--- config.mk ---
export PLATFORM = asap7
export DESIGN_NAME = core_axi_mem_bridge_flat
export DESIGN_NICKNAME = d
export VERILOG_FILES = /design/src/rtl/core_axi_mem_bridge_if.sv /design/src/rtl/core_axi_mem_bridge.sv /design/src/flat_wrapper.sv
export SDC_FILE = /design/constraint.sdc
export NUM_CORES = 1
export LEC_CHECK = 0
export ABC_CLOCK_PERIOD_IN_PS = 660
export BUFFER_PORTS_ARGS = -buffer_cell BUFx2_ASAP7_75t_R
export CAP_MARGIN = 25
export CORE_AREA = 0.8 0.8 18.7 18.9
export CORNER = BC
export DETAILED_ROUTE_END_ITERATION = 8
export DIE_AREA = 0 0 19.5 19.7
export HOLD_SLACK_MARGIN = 3.0
export PLACE_DENSITY = 0.81
export SETUP_SLACK_MARGIN = 30.0
export SLEW_MARGIN = 0
export SYNTH_ARGS = -nofsm -noshare
export SYNTH_HDL_FRONTEND = slang
export SYNTH_SLANG_ARGS = --single-unit
--- constraint.sdc ---
# times in ps, capacitances in fF
create_clock -name clock -period 660 [get_ports clock]
set_input_delay 33 -clock clock [delete_from_list [all_inputs] [get_ports clock]]
set_output_delay 33 -clock clock [all_outputs]
set_load 5 [all_outputs]
--- src/rtl/core_axi_mem_bridge_if.sv ---
// Signal bundle between the core load/store port, the bridge and the AXI4 RAM model.
// The master view is the bridge itself; the slave view is the core plus RAM side.
interface core_axi_mem_bridge_if;
    logic        req_valid;
    logic        req_ready;
    logic [31:0] req_addr;
    logic        req_wen;
    logic [1:0]  req_size;
    logic [63:0] req_wdata;
    logic        resp_valid;
    logic [63:0] resp_rdata;
    logic        resp_err;
    logic [31:0] io_awaddr;
    logic        io_awvalid;
    logic        io_awready;
    logic [31:0] io_araddr;
    logic        io_arvalid;
    logic        io_arready;
    logic [63:0] io_rdata;
    logic [63:0] io_wdata;
    logic [7:0]  io_wstrb;
    logic        io_wvalid;
    logic        io_wready;
    logic        io_bvalid;

    modport master (
        input  req_valid, req_addr, req_wen, req_size, req_wdata,
        output req_ready, resp_valid, resp_rdata, resp_err,
        output io_awaddr, io_awvalid, io_araddr, io_arvalid, io_wdata, io_wstrb, io_wvalid,
        input  io_awready, io_arready, io_rdata, io_wready, io_bvalid
    );

    modport slave (
        output req_valid, req_addr, req_wen, req_size, req_wdata,
        input  req_ready, resp_valid, resp_rdata, resp_err,
        input  io_awaddr, io_awvalid, io_araddr, io_arvalid, io_wdata, io_wstrb, io_wvalid,
        output io_awready, io_arready, io_rdata, io_wready, io_bvalid
    );
endinterface

--- src/rtl/core_axi_mem_bridge.sv ---
// Single-outstanding load/store to simplified AXI bridge: aligns addresses, builds
// byte strobes, extracts load data by size/offset and aborts stalled bus phases.
module core_axi_mem_bridge #(
    parameter int TIMEOUT_CYCLES = 255
) (
    input logic                   clock,
    input logic                   reset,
    core_axi_mem_bridge_if.master bus
);

    typedef enum logic [2:0] {IDLE, RD_ADDR, RD_DATA, WR, WR_RESP, RESP} state_t;

    state_t      state, state_nxt;
    logic [31:0] addr_q;
    logic        wen_q;
    logic [1:0]  size_q;
    logic [63:0] wdata_q;
    logic [7:0]  cnt;
    logic        aw_done, w_done;
    logic [63:0] rdata_q;
    logic        err_q;

    logic [2:0]  off;
    logic        accept, aw_hs, w_hs, aw_all, w_all, expired, timed, err_nxt;
    logic [63:0] load_data;

    function automatic logic is_misaligned(input logic [1:0] size, input logic [2:0] o);
        case (size)
            2'd1:    return o[0];
            2'd2:    return o[1:0] != 2'b00;
            2'd3:    return o != 3'b000;
            default: return 1'b0;
        endcase
    endfunction

    function automatic logic [7:0] strb_of(input logic [1:0] size, input logic [2:0] o);
        logic [7:0] m;
        case (size)
            2'd0:    m = 8'h01;
            2'd1:    m = 8'h03;
            2'd2:    m = 8'h0F;
            default: m = 8'hFF;
        endcase
        return m << o;
    endfunction

    function automatic logic [63:0] size_mask(input logic [1:0] size);
        case (size)
            2'd0:    return 64'h0000_0000_0000_00FF;
            2'd1:    return 64'h0000_0000_0000_FFFF;
            2'd2:    return 64'h0000_0000_FFFF_FFFF;
            default: return 64'hFFFF_FFFF_FFFF_FFFF;
        endcase
    endfunction

    assign off       = addr_q[2:0];
    assign accept    = bus.req_valid && (state == IDLE);
    assign aw_hs     = (state == WR) && !aw_done && bus.io_awready;
    assign w_hs      = (state == WR) && !w_done && bus.io_wready;
    assign aw_all    = aw_done || aw_hs;
    assign w_all     = w_done || w_hs;
    assign timed     = (state == RD_ADDR) || (state == WR) || (state == WR_RESP);
    // Expiry is evaluated one count early so the bus valid is seen for exactly TIMEOUT_CYCLES cycles.
    assign expired   = (cnt == 8'(TIMEOUT_CYCLES - 1));
    assign load_data = (bus.io_rdata >> {off, 3'b000}) & size_mask(size_q);
    assign err_nxt   = (state == RD_DATA) ? 1'b0 :
                       (state == WR)      ? !(aw_all && w_all) :
                       (state == WR_RESP) ? !bus.io_bvalid : 1'b1;

    always_ff @(posedge clock or negedge reset) begin
        if (!reset) state <= IDLE;
        else        state <= state_nxt;
    end

    always_comb begin
        state_nxt = state;
        case (state)
            IDLE: begin
                if (accept) begin
                    if (is_misaligned(bus.req_size, bus.req_addr[2:0])) state_nxt = RESP;
                    else if (bus.req_wen)                              state_nxt = WR;
                    else                                               state_nxt = RD_ADDR;
                end
            end
            RD_ADDR: begin
                if (bus.io_arready)   state_nxt = RD_DATA;
                else if (expired)     state_nxt = RESP;
            end
            RD_DATA: state_nxt = RESP;
            WR: begin
                if (aw_all && w_all)  state_nxt = bus.io_bvalid ? RESP : WR_RESP;
                else if (expired)     state_nxt = RESP;
            end
            WR_RESP: begin
                if (bus.io_bvalid || expired) state_nxt = RESP;
            end
            RESP:    state_nxt = IDLE;
            default: state_nxt = IDLE;
        endcase
    end

    always_comb begin
        bus.req_ready  = reset && (state == IDLE);
        bus.resp_valid = (state == RESP);
        bus.resp_rdata = rdata_q;
        bus.resp_err   = err_q;
        bus.io_arvalid = (state == RD_ADDR);
        bus.io_awvalid = (state == WR) && !aw_done;
        bus.io_wvalid  = (state == WR) && !w_done;
        bus.io_awaddr  = {addr_q[31:3], 3'b000};
        bus.io_araddr  = {addr_q[31:3], 3'b000};
        bus.io_wdata   = wdata_q << {off, 3'b000};
        bus.io_wstrb   = wen_q ? strb_of(size_q, off) : 8'h00;
    end

    always_ff @(posedge clock or negedge reset) begin
        if (!reset) begin
            addr_q  <= '0;
            wen_q   <= 1'b0;
            size_q  <= '0;
            wdata_q <= '0;
            aw_done <= 1'b0;
            w_done  <= 1'b0;
            cnt     <= '0;
            rdata_q <= '0;
            err_q   <= 1'b0;
        end else begin
            if (accept) begin
                addr_q  <= bus.req_addr;
                wen_q   <= bus.req_wen;
                size_q  <= bus.req_size;
                wdata_q <= bus.req_wdata;
                aw_done <= 1'b0;
                w_done  <= 1'b0;
            end else begin
                if (aw_hs) aw_done <= 1'b1;
                if (w_hs)  w_done  <= 1'b1;
            end
            if (state_nxt != state) cnt <= '0;
            else if (timed)         cnt <= cnt + 8'd1;
            if (state != RESP && state_nxt == RESP) begin
                rdata_q <= (state == RD_DATA) ? load_data : 64'd0;
                err_q   <= err_nxt;
            end
        end
    end

endmodule

--- src/flat_wrapper.sv ---
// flat-port wrapper written by rule: the top's interface ports become plain ports
module core_axi_mem_bridge_flat 
#(
    parameter int TIMEOUT_CYCLES = 255
)
  (clock, reset, bus_req_valid, bus_req_addr, bus_req_wen, bus_req_size, bus_req_wdata, bus_req_ready, bus_resp_valid, bus_resp_rdata, bus_resp_err, bus_io_awaddr, bus_io_awvalid, bus_io_araddr, bus_io_arvalid, bus_io_wdata, bus_io_wstrb, bus_io_wvalid, bus_io_awready, bus_io_arready, bus_io_rdata, bus_io_wready, bus_io_bvalid);
  core_axi_mem_bridge_if bus_i ();
  input logic clock;
  input logic reset;
  input wire logic [$bits(bus_i.req_valid)-1:0] bus_req_valid;
  input wire logic [$bits(bus_i.req_addr)-1:0] bus_req_addr;
  input wire logic [$bits(bus_i.req_wen)-1:0] bus_req_wen;
  input wire logic [$bits(bus_i.req_size)-1:0] bus_req_size;
  input wire logic [$bits(bus_i.req_wdata)-1:0] bus_req_wdata;
  output wire logic [$bits(bus_i.req_ready)-1:0] bus_req_ready;
  output wire logic [$bits(bus_i.resp_valid)-1:0] bus_resp_valid;
  output wire logic [$bits(bus_i.resp_rdata)-1:0] bus_resp_rdata;
  output wire logic [$bits(bus_i.resp_err)-1:0] bus_resp_err;
  output wire logic [$bits(bus_i.io_awaddr)-1:0] bus_io_awaddr;
  output wire logic [$bits(bus_i.io_awvalid)-1:0] bus_io_awvalid;
  output wire logic [$bits(bus_i.io_araddr)-1:0] bus_io_araddr;
  output wire logic [$bits(bus_i.io_arvalid)-1:0] bus_io_arvalid;
  output wire logic [$bits(bus_i.io_wdata)-1:0] bus_io_wdata;
  output wire logic [$bits(bus_i.io_wstrb)-1:0] bus_io_wstrb;
  output wire logic [$bits(bus_i.io_wvalid)-1:0] bus_io_wvalid;
  input wire logic [$bits(bus_i.io_awready)-1:0] bus_io_awready;
  input wire logic [$bits(bus_i.io_arready)-1:0] bus_io_arready;
  input wire logic [$bits(bus_i.io_rdata)-1:0] bus_io_rdata;
  input wire logic [$bits(bus_i.io_wready)-1:0] bus_io_wready;
  input wire logic [$bits(bus_i.io_bvalid)-1:0] bus_io_bvalid;
  assign bus_i.req_valid = bus_req_valid;
  assign bus_i.req_addr = bus_req_addr;
  assign bus_i.req_wen = bus_req_wen;
  assign bus_i.req_size = bus_req_size;
  assign bus_i.req_wdata = bus_req_wdata;
  assign bus_req_ready = bus_i.req_ready;
  assign bus_resp_valid = bus_i.resp_valid;
  assign bus_resp_rdata = bus_i.resp_rdata;
  assign bus_resp_err = bus_i.resp_err;
  assign bus_io_awaddr = bus_i.io_awaddr;
  assign bus_io_awvalid = bus_i.io_awvalid;
  assign bus_io_araddr = bus_i.io_araddr;
  assign bus_io_arvalid = bus_i.io_arvalid;
  assign bus_io_wdata = bus_i.io_wdata;
  assign bus_io_wstrb = bus_i.io_wstrb;
  assign bus_io_wvalid = bus_i.io_wvalid;
  assign bus_i.io_awready = bus_io_awready;
  assign bus_i.io_arready = bus_io_arready;
  assign bus_i.io_rdata = bus_io_rdata;
  assign bus_i.io_wready = bus_io_wready;
  assign bus_i.io_bvalid = bus_io_bvalid;
  core_axi_mem_bridge #(.TIMEOUT_CYCLES(TIMEOUT_CYCLES)) u_core (.clock(clock), .reset(reset), .bus(bus_i));
endmodule
-- Yosys cells after proc, flatten, opt, wreduce, memory -nomap -nowiden
Cells that the tools add are included.
- add/sub/neg operators: 1
- multipliers: 0
- div/mod/pow operators: 0
- order comparisons: 0
- eq/ne operators: 14
- shifts and indexed selects: 3
- multiplexer cells: 25
- bitwise operators: 1
- reduce and logical (&&, ||, !) cells: 24
- operators by type and width (operator ; number):
    64-bit one-hot mux with 3 select lines ; 1
    64-bit bitwise AND ; 1
    64-bit two-way mux ; 1
    64-bit by 6-bit << shifter with 64-bit output ; 1
    64-bit by 6-bit >> shifter with 64-bit output ; 1
    8-bit two-way mux ; 3
    8-bit one-hot mux with 3 select lines ; 1
    3-bit two-way mux ; 6
    3-bit one-hot mux with 5 select lines ; 1
    1-bit two-way mux ; 10
    3-bit equality test (second input constant) ; 3
    8-bit by 1-bit adder with 8-bit output (second input constant) ; 1
    8-bit equality test (second input constant) ; 1
    1-bit logical AND ; 8
    2-bit nonzero test ; 4
    8-bit by 3-bit << shifter with 8-bit output ; 1
    2-bit equality test (second input constant) ; 3
    3-bit by 2-bit equality test with 1-bit output (second input constant) ; 2
    1-bit logical OR ; 5
    2-bit by 1-bit equality test with 1-bit output (second input constant) ; 2
    1-bit zero test ; 4
    3-bit by 1-bit equality test with 1-bit output (second input constant) ; 1
    3-bit zero test ; 1
    3-bit != test ; 1
    other kinds (5) ; 5
- register bits: 177
- bits in latches: 0
- memory bits (writable): 0
- memory bits (read-only): 0
- bits of input ports: 170
- output and inout port bits: 206
- logic and storage cells: 78
- memories: 0

-- Logic depth before layout (Yosys ltp)
Gate-level depths: netlist (run 1).
- word-level depth: 9
- depth in mapped cells: 9

-- Worst setup path before layout (run 1)
No wires, ideal clock.
- path kind: reg-to-output
- start point: reg u_core.addr_q[0]
- end point: out bus_io_wstrb[6]
- arrival time: 197.9 ps
- setup slack: 429.1 ps
- stages on the path, launching flop included: 8
- cell sequence: DFFASRHQNx1 > BUFx2 > BUFx2 > BUFx2 > BUFx2 > BUFx2 > AOI22x1 > OA211x2
- cells in the longest elaborated chain, start to end: 2
- ends and longest elaborated chain (what ; RTL line ; RTL):
    start, declared ; core_axi_mem_bridge.sv:14 ; logic [31:0] addr_q;
    start signal, assigned ; core_axi_mem_bridge.sv:129 ; addr_q <= bus.req_addr;
    8-bit by 3-bit << shifter with 8-bit output ; core_axi_mem_bridge.sv:44 ; return m << o;
    8-bit two-way mux ; core_axi_mem_bridge.sv:113 ; bus.io_wstrb = wen_q ? strb_of(size_q, off) : 8'h00;
    end, declared ; flat_wrapper.sv:24 ; output wire logic [$bits(bus_i.io_wstrb)-1:0] bus_io_wstrb;
No other way between the ends.

-- Final worst setup path (run 1)
- start point: reg u_core.state[2]
- end point: reg u_core.cnt[3]
- cells in the longest elaborated chain, start to end: 9
- elaborated cells between the ends (all ways): 24
- classes of those cells: eq/ne (5); mux (7); reduce/logical (12)
- ends and longest elaborated chain (what ; RTL line ; RTL):
    start, declared ; core_axi_mem_bridge.sv:13 ; state_t state, state_nxt;
    start signal, assigned ; core_axi_mem_bridge.sv:72 ; else state <= state_nxt;
    3-bit by 2-bit equality test with 1-bit output ; - ;
    1-bit logical AND, on equally long branches (2 in series) ; core_axi_mem_bridge.sv:58, core_axi_mem_bridge.sv:59 ;
    1-bit logical OR, on equally long branches ; core_axi_mem_bridge.sv:60, core_axi_mem_bridge.sv:61 ;
    1-bit logical AND ; core_axi_mem_bridge.sv:91 ; if (aw_all && w_all) state_nxt = bus.io_bvalid ? RESP : WR_RESP;
    3-bit two-way mux ; core_axi_mem_bridge.sv:91 ;
    3-bit one-hot mux with 5 select lines ; core_axi_mem_bridge.sv:77 ; case (state)
    3-bit != test ; core_axi_mem_bridge.sv:139 ; if (state_nxt != state) cnt <= '0;
    8-bit two-way mux or 2-bit nonzero test (tied branches) ; - ;
    end signal, assigned ; core_axi_mem_bridge.sv:140 ; else if (timed) cnt <= cnt + 8'd1;
    end, declared ; core_axi_mem_bridge.sv:18 ; logic [7:0] cnt;
Parallel ways exist; a longest one is shown, timed or not.
A chain may end at the register's enable or synchronous reset.

==> impl_metrics.env, run 1 <==
export IMPL_cp_start_kind="register"
export IMPL_tns_ps=0
export IMPL_grt_overflow=0
export IMPL_layout_drive_gt1_share_pct=43.3
export IMPL_finalPower_uw=3490
export IMPL_diodes=0
export IMPL_share_comb_of_total_power_pct=69.0
export IMPL_cts_buffers=17
export IMPL_path_cells="AND3x1, BUFx3, NAND2x2, OA33x2, NAND2x1, AOI221x1, OA211x2"
export IMPL_clock_skew_ps=4.39
export IMPL_powerDensity_mw_per_mm2=15700
export IMPL_portBuffers=369
export IMPL_hold_violations=0
export IMPL_use_m3_pct=32.8
export IMPL_synth_seq_cells=177
export IMPL_r2r_end="u_core.cnt[3]"
export IMPL_busiest_layer="M2"
export IMPL_grt_max_degree=162
export IMPL_crit_fanout=69
export IMPL_seq_area_um2=67.1
export IMPL_relSlewSlack_pct=10.1
export IMPL_drc=0
export IMPL_holdBufCountCts=225
export IMPL_initial_core_util_pct=53.4
export IMPL_worstHoldStart="bus_req_wdata[28]"
export IMPL_first_pass_iters=4
export IMPL_critPathMaxStageDelay_ps=79
export IMPL_fillers=1601
export IMPL_use_m4_pct=5.33
export IMPL_power_switching_uw=1670
export IMPL_power_frac_seq_pct=20.7
export IMPL_place_inst=1915
export IMPL_arrival_ps=490
export IMPL_grt_pass1_vias=14519
export IMPL_area_delta_synth_final_pct=28.8
export IMPL_whs_ps=5.33
export IMPL_pre_cts_ws_ps=248
export IMPL_ff2ff_setup_slack_ps=228
export IMPL_crit_type="register to register"
export IMPL_fin_ws_ps=228
export IMPL_postRouteAntennaNets=0
export IMPL_clock_sinks=177
export IMPL_maxCapViolations=0
export IMPL_cpLargestDelayFamily="compound AO/OA/AOI/OAI gates"
export IMPL_multi_input_area_um2=84.5
export IMPL_clkTransAtPathRegs_ps=16
export IMPL_swShare_pct=47.9
export IMPL_internal_power_uw=1820
export IMPL_fin_crit_sh_pct=65.4
export IMPL_nets=2202
export IMPL_leakagePower_uw=0.111
export IMPL_synth_area_um2=173
export IMPL_crit_path_end_kind="register"
export IMPL_num_io_pins=376
export IMPL_clock_latency_ps=64
export IMPL_cts_buffer_depth=2
export IMPL_ir_drop_uv=4650
export IMPL_die_x_um=19.5
export IMPL_synth_seq_area_share_pct=38.9
export IMPL_grt_util_m2_pct=34.4
export IMPL_slew_viol_final=0
export IMPL_rows=67
export IMPL_rsz0062_at_grt="false"
export IMPL_root_buffer="BUFx4"
export IMPL_htreeDepth=4
export IMPL_grt_usage_pct=15.7
export IMPL_vias_per_cell=7.33
export IMPL_worstHoldEndpoint="u_core.wdata_q[28]"
export IMPL_max_freq_ghz=2.32
export IMPL_ys_types=42
export IMPL_postCtsSetupBuffers=0
export IMPL_core_um2=323
export IMPL_syn_inst=1394
export IMPL_hold_class="input pin to register"
export IMPL_worstPathRequired_ps=718
export IMPL_reg2reg_depth=7
export IMPL_synth_area_per_cell_um2=0.124
export IMPL_stdcell_count=2179
export IMPL_setup_viol=0
export IMPL_via_count=15972
export IMPL_place_gp_congestion=0.601
export IMPL_status="finished, final reports clean"
export IMPL_first_iter_violations=505
export IMPL_tightest_slew_ps=288
export IMPL_cts_repair_resized=0
export IMPL_min_delay_path_depth=4
export IMPL_avgRoutedWirePerCell_um=2.35
export IMPL_cts_tree="done"
export IMPL_period_needed_ps=432
export IMPL_path_buf_inv=1
export IMPL_grt_pass1_wl_um=7660
export IMPL_slowest_stage="NAND2x2"
export IMPL_chipHeight_um=19.7
export IMPL_die_area_um2=384
export IMPL_yosysWarnings=1
export IMPL_dp_hpwl_um=3520
export IMPL_clockPowerShare_pct=10.3
export IMPL_drt_wl_total_um=5120
export IMPL_reg2reg_from="u_core.state[2]"
[worst reg2reg max path, delay by kind of cell (launching register included)]
family                 cells  stage delay [ps]
AOI/OAI and AO/OA          3              171
and+or+nand+nor            3              137
DFF                        1               71
buffers and inverters      1               47
[worst max path at each step]
stage,start,slack (ps),end,cells after the start
after floorplan,u_core.addr_q[0],429,bus_io_wstrb[6],7
after global placement,u_core.state[2],252,u_core.bus.resp_rdata[11],7
after detailed placement,u_core.state[2],248,u_core.bus.resp_rdata[12],7
after CTS,u_core.addr_q[0],191,bus_io_wstrb[6],7
after global routing,u_core.addr_q[0],212,bus_io_wstrb[6],7
final,u_core.state[2],228,u_core.cnt[3],7
[logic make-up after synthesis]
group	synth area share, %
AOI/OAI and AO/OA	28.1
DFF	38.9
other	0.0507
xor gates and xnor gates	0.372
and+or+nand+nor	20.5
buffers and inverters	12.1
[layout make-up]
class                   count  share of cell area [%]
clock buffers              24                    2.05
clock inverters             8                   0.348
inverters                 183                    3.63
multi-input cells         859                    38.0
flip-flops and latches    177                    30.2
tie cells                 183                    3.60
repair buffers            611                    20.4
well taps                 134                    1.76
[per-layer routing]
layer	vias to the layer above	wire [µm]
M7	-	0
M6	0	0
M5	0	222
M4	218	815
M3	1649	2550
M2	8392	1530
M1	5713	-
[per-stage QoR]
step / cell area [µm²] / util (%)
floorplan: 181 / -
global placement: 199 / 61.7
detailed placement: 200 / 61.8
CTS: 222 / 68.5
global route: 222 / 68.7
finish: 222 / 68.7
[Yosys cell counts]
library cell / number / share of area [%]
AO21x1: 198 / 10
INVx1: 182 / 4.6
DFFASRHQNx1: 177 / 39
BUFx2: 162 / 6.8
AND2x2: 100 / 5.1
AND3x1: 91 / 4.6
NAND2x1: 86 / 4.4
NOR2x1: 82 / 4.2
OA21x2: 53 / 3.1
OA211x2: 50 / 3.4
AO22x1: 45 / 3.4
AO32x1: 36 / 2.4
AOI21x1: 32 / 2.2
OAI21x1: 14 / 0.95
OR2x2: 14 / 0.71
OR3x1: 12 / 0.61
AO22x2: 10 / 0.84
BUFx3: 9 / 0.46
OAI22x1: 5 / 0.42
AO221x1: 4 / 0.34
AND4x1: 3 / 0.18
AOI221x1: 3 / 0.35
NAND2x2: 3 / 0.25
OR4x1: 3 / 0.18
XNOR2x2: 2 / 0.19
XOR2x2: 2 / 0.19
AND2x4: 1 / 0.084
AND3x2: 1 / 0.059
AND5x1: 1 / 0.068
AO211x2: 1 / 0.14
AOI211x1: 1 / 0.10
AOI22x1: 1 / 0.084
BUFx4f: 1 / 0.068
BUFx6f: 1 / 0.084
INVx4: 1 / 0.051
NOR3x1: 1 / 0.093
OA222x2: 1 / 0.10
OA31x2: 1 / 0.13
OA33x2: 1 / 0.084
OR5x1: 1 / 0.068
TIEHIx1: 1 / 0.025
TIELOx1: 1 / 0.025
[cells in the final DEF (no fill, tap or decap), types with 10 or more instances in the layout]
| cell type | instances |
|---|---|
| AO32x1 | 36 |
| OR2x2 | 14 |
| AND3x1 | 91 |
| NOR2x1 | 82 |
| AO22x1 | 45 |
| NAND2x1 | 86 |
| BUFx10 | 16 |
| AO22x2 | 10 |
| INVx1 | 181 |
| OR3x1 | 12 |
| AOI21x1 | 32 |
| OA211x2 | 50 |
| TIEHIx1 | 177 |
| BUFx2 | 600 |
| OAI21x1 | 14 |
| OA21x2 | 53 |
| AND2x2 | 100 |
| AO21x1 | 198 |
| DFFASRHQNx1 | 177 |
[state kept, by name, indices dropped and copies added (netlist names)]
name / flops
u_core.addr_q: 32
u_core.bus.resp_err: 1
u_core.aw_done: 1
u_core.w_done: 1
u_core.cnt: 8
u_core.wdata_q: 64
u_core.bus.resp_rdata: 64
u_core.state: 3
u_core.size_q: 2
u_core.wen_q: 1
[power groups by stage]
stage	clock network (µW)	logic [µW]	registers [µW]
finish	360	2410	724
global route	373	2470	731
CTS	360	2370	721
detailed placement	0	2320	729
global placement	0	2300	727
floorplan	0	1960	696
Power figures use the tool's default switching activity.
==> run 2, diff against run 1 <==
--- a/config.mk
+++ b/config.mk
@@ -5,15 +5,16 @@
 export SDC_FILE = /design/constraint.sdc
 export NUM_CORES = 1
 export LEC_CHECK = 0
-export ABC_CLOCK_PERIOD_IN_PS = 660
+export ABC_AREA = 1
+export ABC_CLOCK_PERIOD_IN_PS = 366
 export BUFFER_PORTS_ARGS = -buffer_cell BUFx2_ASAP7_75t_R
 export CAP_MARGIN = 25
-export CORE_AREA = 0.8 0.8 18.7 18.9
+export CORE_AREA = 0.8 0.8 19.8 20
 export CORNER = BC
 export DETAILED_ROUTE_END_ITERATION = 8
-export DIE_AREA = 0 0 19.5 19.7
+export DIE_AREA = 0 0 20.6 20.8
 export HOLD_SLACK_MARGIN = 3.0
-export PLACE_DENSITY = 0.81
+export PLACE_DENSITY = 0.76
 export SETUP_SLACK_MARGIN = 30.0
 export SLEW_MARGIN = 0
 export SYNTH_ARGS = -nofsm -noshare
==> constraint.sdc (replaced) <==
# times in ps, capacitances in fF
create_clock -name clock -period 366 [get_ports clock]
set_input_delay 18.3 -clock clock [delete_from_list [all_inputs] [get_ports clock]]
set_output_delay 18.3 -clock clock [all_outputs]
set_load 5 [all_outputs]
==> run 2 against run 1 <==
Compared with the run above:
- final cell count is 9.8% higher
- core utilization is 2.5 points lower
- worst setup slack worse by 210 ps
- clock power is 71% higher
- hold slack worse by 2.9 ps
- wire length is 8.1% higher
- count of clock-buffer cells in the layout is 6 lower
- sequential power is 74% higher
==> impl_metrics.env, run 2 <==
export IMPL_die_x_um=20.6
export IMPL_synth_seq_cells=177
export IMPL_yosys_top_cells_count="AO21x1, INVx1, DFFASRHQNx1"
export IMPL_max_freq_ghz=2.88
export IMPL_cts_tree="done"
export IMPL_first_pass_iters=4
export IMPL_syn_inst=1390
export IMPL_tightest_slew_ps=244
export IMPL_status="finished, final reports clean"
export IMPL_via_count=16826
export IMPL_crit_path_end_kind="register"
export IMPL_power_switching_uw=3240
export IMPL_clock_skew_ps=4.20
export IMPL_area_delta_synth_final_pct=38.3
export IMPL_hold_violations=0
export IMPL_layout_commonest_cell="BUFx2"
export IMPL_synth_area_um2=174
export IMPL_htreeDepth=4
export IMPL_setup_viol=0
export IMPL_internal_power_uw=3160
export IMPL_pre_cts_ws_ps=61.1
export IMPL_slew_viol_final=0
export IMPL_rsz0062_at_grt="true"
export IMPL_clockPowerShare_pct=9.6
export IMPL_place_gp_congestion=0.613
export IMPL_root_buffer="BUFx4"
export IMPL_r2r_end="u_core.bus.resp_rdata[27]"
export IMPL_num_io_pins=376
export IMPL_die_area_um2=428
export IMPL_dp_hpwl_um=3670
export IMPL_yosysTopAreaCellShare_pct=38.6
export IMPL_grt_pass1_wl_um=8300
export IMPL_clock_sinks=177
export IMPL_drt_wl_total_um=5530
export IMPL_final_util_pct=66.2
export IMPL_arrival_ps=395
export IMPL_chipHeight_um=20.8
export IMPL_synth_area_per_cell_um2=0.125
export IMPL_first_iter_violations=406
export IMPL_async_flop_share_pct=100
export IMPL_ff2ff_setup_slack_ps=19
export IMPL_relSlewSlack_pct=23.7
export IMPL_layout_drive_gt1_share_pct=46.6
export IMPL_hold_class="input pin to async pin"
export IMPL_grt_usage_pct=15.2
export IMPL_power_frac_seq_pct=19.7
export IMPL_yosys_top_cells_area="DFFASRHQNx1, AO21x1, BUFx2"
export IMPL_slowest_stage="DFFASRHQNx1"
export IMPL_drc=0
export IMPL_period_needed_ps=347
export IMPL_maxCapViolations=0
export IMPL_critPathMaxStageDelay_ps=61
export IMPL_final_cell_mix="BUFx2, AO21x1, INVx1"
export IMPL_rows=71
export IMPL_yosysWarnings=1
export IMPL_reg2reg_depth=9
export IMPL_vias_per_cell=7.03
export IMPL_swShare_pct=50.6
export IMPL_path_cells="INVx2, NAND3x2, OAI21x1, NAND2x1, OAI21x1, AOI21x1, NOR2x2, BUFx6f, OAI21x1"
export IMPL_cts_buffer_depth=2
export IMPL_path_buf_inv=2
export IMPL_grt_max_degree=127
export IMPL_grt_pass1_vias=15710
export IMPL_tns_ps=0
export IMPL_synth_seq_area_share_pct=38.6
export IMPL_yosysMostFrequentCell="AO21x1"
export IMPL_reg2reg_from="u_core.state[0]"
export IMPL_diodes=0
export IMPL_cp_start_kind="register"
export IMPL_core_um2=363
export IMPL_synth_ff_type="DFFASRHQNx1"
export IMPL_cts_buffers=17
export IMPL_clkTransAtPathRegs_ps=14
export IMPL_share_comb_of_total_power_pct=70.7
export IMPL_portBuffers=369
export IMPL_synth_area_leader_cell="DFFASRHQNx1"
export IMPL_nets=2409
export IMPL_powerDensity_mw_per_mm2=26600
export IMPL_postRouteAntennaNets=0
export IMPL_worstPathRequired_ps=414
export IMPL_ir_drop_uv=8380
export IMPL_grt_overflow=0
export IMPL_avgRoutedWirePerCell_um=2.31
export IMPL_cpLargestDelayFamily="compound AO/OA/AOI/OAI gates"
export IMPL_crit_fanout=56
export IMPL_fin_crit_sh_pct=94.9
export IMPL_crit_path_frequent_cell="OAI21x1"
export IMPL_clock_latency_ps=65
export IMPL_fillers=1774
export IMPL_leakagePower_uw=0.124
export IMPL_ys_types=35
export IMPL_initial_core_util_pct=47.9
export IMPL_fin_ws_ps=18.7
export IMPL_crit_type="register to register"
[run 2: cell types whose count changed after synthesis, sizes merged, moves of 9 or more]
cell,change
OAI22,+24
OAI21,+59
AO32,-22
AO21,+12
NOR3,+9
AO22,-28
OA211,-46
OR3,-12
[run 2: power groups by stage]
stage / Combinational [µW] / Clock [µW] / Sequential [µW]
after floorplan: 3490 / 0 / 1240
after global placement: 4120 / 0 / 1280
after detailed placement: 4150 / 0 / 1290
after CTS: 4410 / 617 / 1270
after global routing: 4650 / 637 / 1280
final: 4520 / 616 / 1260
[run 2: worst min-delay path, delay by kind of cell]
family	cells	cell delay (ps)
buffers and inverters	4	68
[run 2: area by class of cell]
class	instances	area (µm²)	area share, %
flip-flops and latches	177	67.1	27.9
tie cells	183	8.00	3.33
inverters	191	8.46	3.52
clock buffers	18	3.44	1.43
repair buffers	814	60.5	25.2
well taps	142	4.14	1.72
clock inverters	13	2.84	1.18
multi-input cells	855	86.0	35.8
[run 2: cell families after synthesis]
logic type,Yosys count,synth area share (%)
AO/OA/AOI/OAI,462,28.7
AND/OR/NAND/NOR,388,20.3
buffers and inverters,356,12.0
flip-flops,177,38.6
XOR/XNOR,5,0.461
other,2,0.0503
[run 2: how the worst max path moves through the flow]
stage,to,startpoint,depth (start not counted)
floorplan,u_core.bus.resp_rdata[19],u_core.state[1],11
global placement,u_core.bus.resp_rdata[10],u_core.state[0],9
detailed placement,u_core.bus.resp_rdata[27],u_core.state[2],10
global route,bus_req_ready,u_core.state[0],5
finish,u_core.bus.resp_rdata[27],u_core.state[0],9
CTS,bus_io_wdata[51],u_core.addr_q[2],7
[run 2: per-layer routing]
layer  vias to the layer above  GRT usage [%]  routed length, µm
M7                           -              0                  0
M6                           0              0                  0
M5                           0           3.86                203
M4                         237           5.67                901
M3                        1694           32.3               2810
M2                        8853           32.5               1610
M1                        6042              -                  -
[run 2: per-stage QoR]
| step | area, µm² | power (µW) | instances | hold slack, ps |
|---|---|---|---|---|
| after floorplan | 182 | 4730 | 1571 | 1.40 |
| after global placement | 203 | 5400 | 1938 | 34.7 |
| after detailed placement | 203 | 5440 | 1938 | 34.8 |
| after CTS | 238 | 6300 | 2365 | -2.60 |
| after global routing | 241 | 6560 | 2393 | 3.27 |
| final | 241 | 6400 | 2393 | 2.43 |
[run 2: timing repair]
action,4_1_cts,5_1_grt
setup buffers,1,6
resized for setup,0,4
setup endpoints to repair,9,25
hold buffers,395,21
hold endpoints to repair,224,22
==> run 3, diff against run 2 <==
==> constraint.sdc (replaced) <==
# times in ps, capacitances in fF
create_clock -name clock -period 366 [get_ports clock]
set_input_delay 36.6 -clock clock [delete_from_list [all_inputs] [get_ports clock]]
set_output_delay 36.6 -clock clock [all_outputs]
set_load 5 [all_outputs]
==> run 3 against run 2 <==
Compared with the run above:
- non-clock buffer count decreased by 208
- via count is 8.0% lower
- maximum frequency rose by 2.5%
- first-iteration DRC count decreased by 3.0%
- worst setup slack better by 8.6 ps
- critical endpoint is now bus_io_wdata[57]
- highest routed layer unchanged
==> impl_metrics.env, run 3 (synthesis results as in run 2) <==
export IMPL_avgRoutedWirePerCell_um=2.35
export IMPL_nets=2201
export IMPL_placed_area_um2=203
export IMPL_postRouteAntennaNets=0
export IMPL_cp_startpoint="u_core.addr_q[0]"
export IMPL_leakagePower_uw=0.113
export IMPL_arrival_ps=302
export IMPL_portBuffers=369
export IMPL_slowest_stage="DFFASRHQNx1"
export IMPL_fillers=1856
export IMPL_grt_usage_pct=14.3
export IMPL_m3_length_um=2580
export IMPL_place_gp_congestion=0.593
export IMPL_initial_core_util_pct=47.9
export IMPL_worstHoldStart="bus_req_wdata[1]"
export IMPL_grt_overflow=0
export IMPL_maxCapViolations=0
export IMPL_clock_latency_ps=66
export IMPL_setup_viol=0
export IMPL_slew_viol_final=0
export IMPL_crit_fanout=113
export IMPL_dp_hpwl_um=3720
export IMPL_layout_drive_gt1_share_pct=41.2
export IMPL_core_um2=363
export IMPL_first_pass_iters=4
export IMPL_worstPathRequired_ps=329
export IMPL_die_x_um=20.6
export IMPL_clock_sinks=177
export IMPL_rsz0062_at_grt="false"
export IMPL_powerDensity_mw_per_mm2=27500
export IMPL_stdcell_count=2186
export IMPL_hold_class="input pin to register"
export IMPL_root_buffer="BUFx4"
export IMPL_crit_path_end_kind="output pin"
export IMPL_top_layer="M5"
export IMPL_cts_buffer_depth=2
export IMPL_htreeDepth=4
export IMPL_whs_ps=6.94
export IMPL_drt_wl_total_um=5140
export IMPL_tightest_slew_ps=222
export IMPL_via_count=15475
export IMPL_place_inst=1940
export IMPL_clkTransAtPathRegs_ps=14
export IMPL_cts_buffers=17
export IMPL_cts_tree="done"
export IMPL_grt_max_degree=127
export IMPL_grt_pass1_wl_um=7730
export IMPL_relSlewSlack_pct=30.5
export IMPL_path_buf_inv=2
export IMPL_drc=0
export IMPL_clock_skew_ps=4.56
export IMPL_max_freq_ghz=2.95
export IMPL_first_iter_violations=394
export IMPL_final_cell_mix="BUFx2, AO21x1, INVx1"
export IMPL_m2_length_um=1560
export IMPL_cpLargestDelayFamily="buffers and inverters"
export IMPL_seq_area_um2=67.1
export IMPL_period_needed_ps=339
export IMPL_tns_ps=0
export IMPL_grt_pass1_vias=14511
export IMPL_layout_commonest_cell="BUFx2"
export IMPL_crit_type="register to output pin"
export IMPL_critPathMaxStageDelay_ps=55
export IMPL_vias_per_cell=7.08
export IMPL_chipHeight_um=20.8
export IMPL_multi_input_area_um2=86.2
export IMPL_path_cells="BUFx10, AND2x2, AO21x1, AO32x1, AOI21x1, BUFx2"
export IMPL_rows=71
export IMPL_wl_m4_um=782
export IMPL_reg2reg_from="u_core.state[0]"
export IMPL_num_io_pins=376
export IMPL_area_delta_synth_final_pct=29.4
export IMPL_die_area_um2=428
export IMPL_status="finished, final reports clean"
export IMPL_hold_violations=0
export IMPL_cp_start_kind="register"
export IMPL_design_area_um2=225
export IMPL_fin_crit_sh_pct=92.5
export IMPL_ir_drop_uv=9820
export IMPL_diodes=0
## run 3: worst register-to-register path: cells and delay by family, from the launching register on
kind	cells	stage delay, ps
AOI/OAI and AO/OA	3	49
buffers and inverters	2	63
and+or+nand+nor	4	109
DFF	1	61
## run 3: power breakdown
| group | internal [µW] | switching, µW | leakage [µW] | total (µW) |
|---|---|---|---|---|
| logic | 1660 | 2630 | 0.0891 | 4290 |
| registers | 1060 | 214 | 0.0195 | 1270 |
| clock network | 310 | 319 | 0.00460 | 629 |
| total | 3030 | 3160 | 0.113 | 6190 |
## run 3: metal layers
metal,GRT usage (%),vias up
M1,-,5627
M2,30.0,8215
M3,30.1,1419
M4,5.64,214
M5,4.33,0
M6,0,0
M7,0,-
## run 3: timing repair
item / in CTS / in global routing
endpoints found under the hold margin: 130 / 2
setup buffers: 0 / 2
cloned: 0 / 0
pin swaps: 0 / 0
setup endpoints to repair: 20 / 24
gates resized for setup: 4 / 8
hold buffers: 209 / 2
## run 3: worst paths after layout
kind	to	slack (ps)	depth (start not counted)
max	bus_io_wdata[57]	27	6
min	u_core.wdata_q[1]	7	4
max in group asynchronous	u_core.addr_q[21]	275	4
max reg2reg	u_core.bus.resp_rdata[15]	67	9
min in group asynchronous	u_core.bus.resp_rdata[11]	9	4
min reg2reg	u_core.bus.resp_rdata[34]	38	1
## run 3: per-stage QoR
step / setup WS [ps] / utilization [%] / total power, µW
final: 27.3 / 62.0 / 6190
after global routing: 30.5 / 62.0 / 6360
after CTS: 29.2 / 61.7 / 6130
after detailed placement: 62.0 / 55.9 / 5450
after global placement: 66.0 / 55.9 / 5420
after floorplan: 113 / - / 4730
## run 3: layout make-up
class | instances | share of cell area [%]
Inverter | 191 | 3.77
Tap cell | 142 | 1.84
Multi-Input combinational cell | 855 | 38.3
Timing Repair Buffer | 606 | 20.1
Sequential cell | 177 | 29.8
Clock buffer | 19 | 1.63
Clock inverter | 13 | 0.997
Tie cell | 183 | 3.56
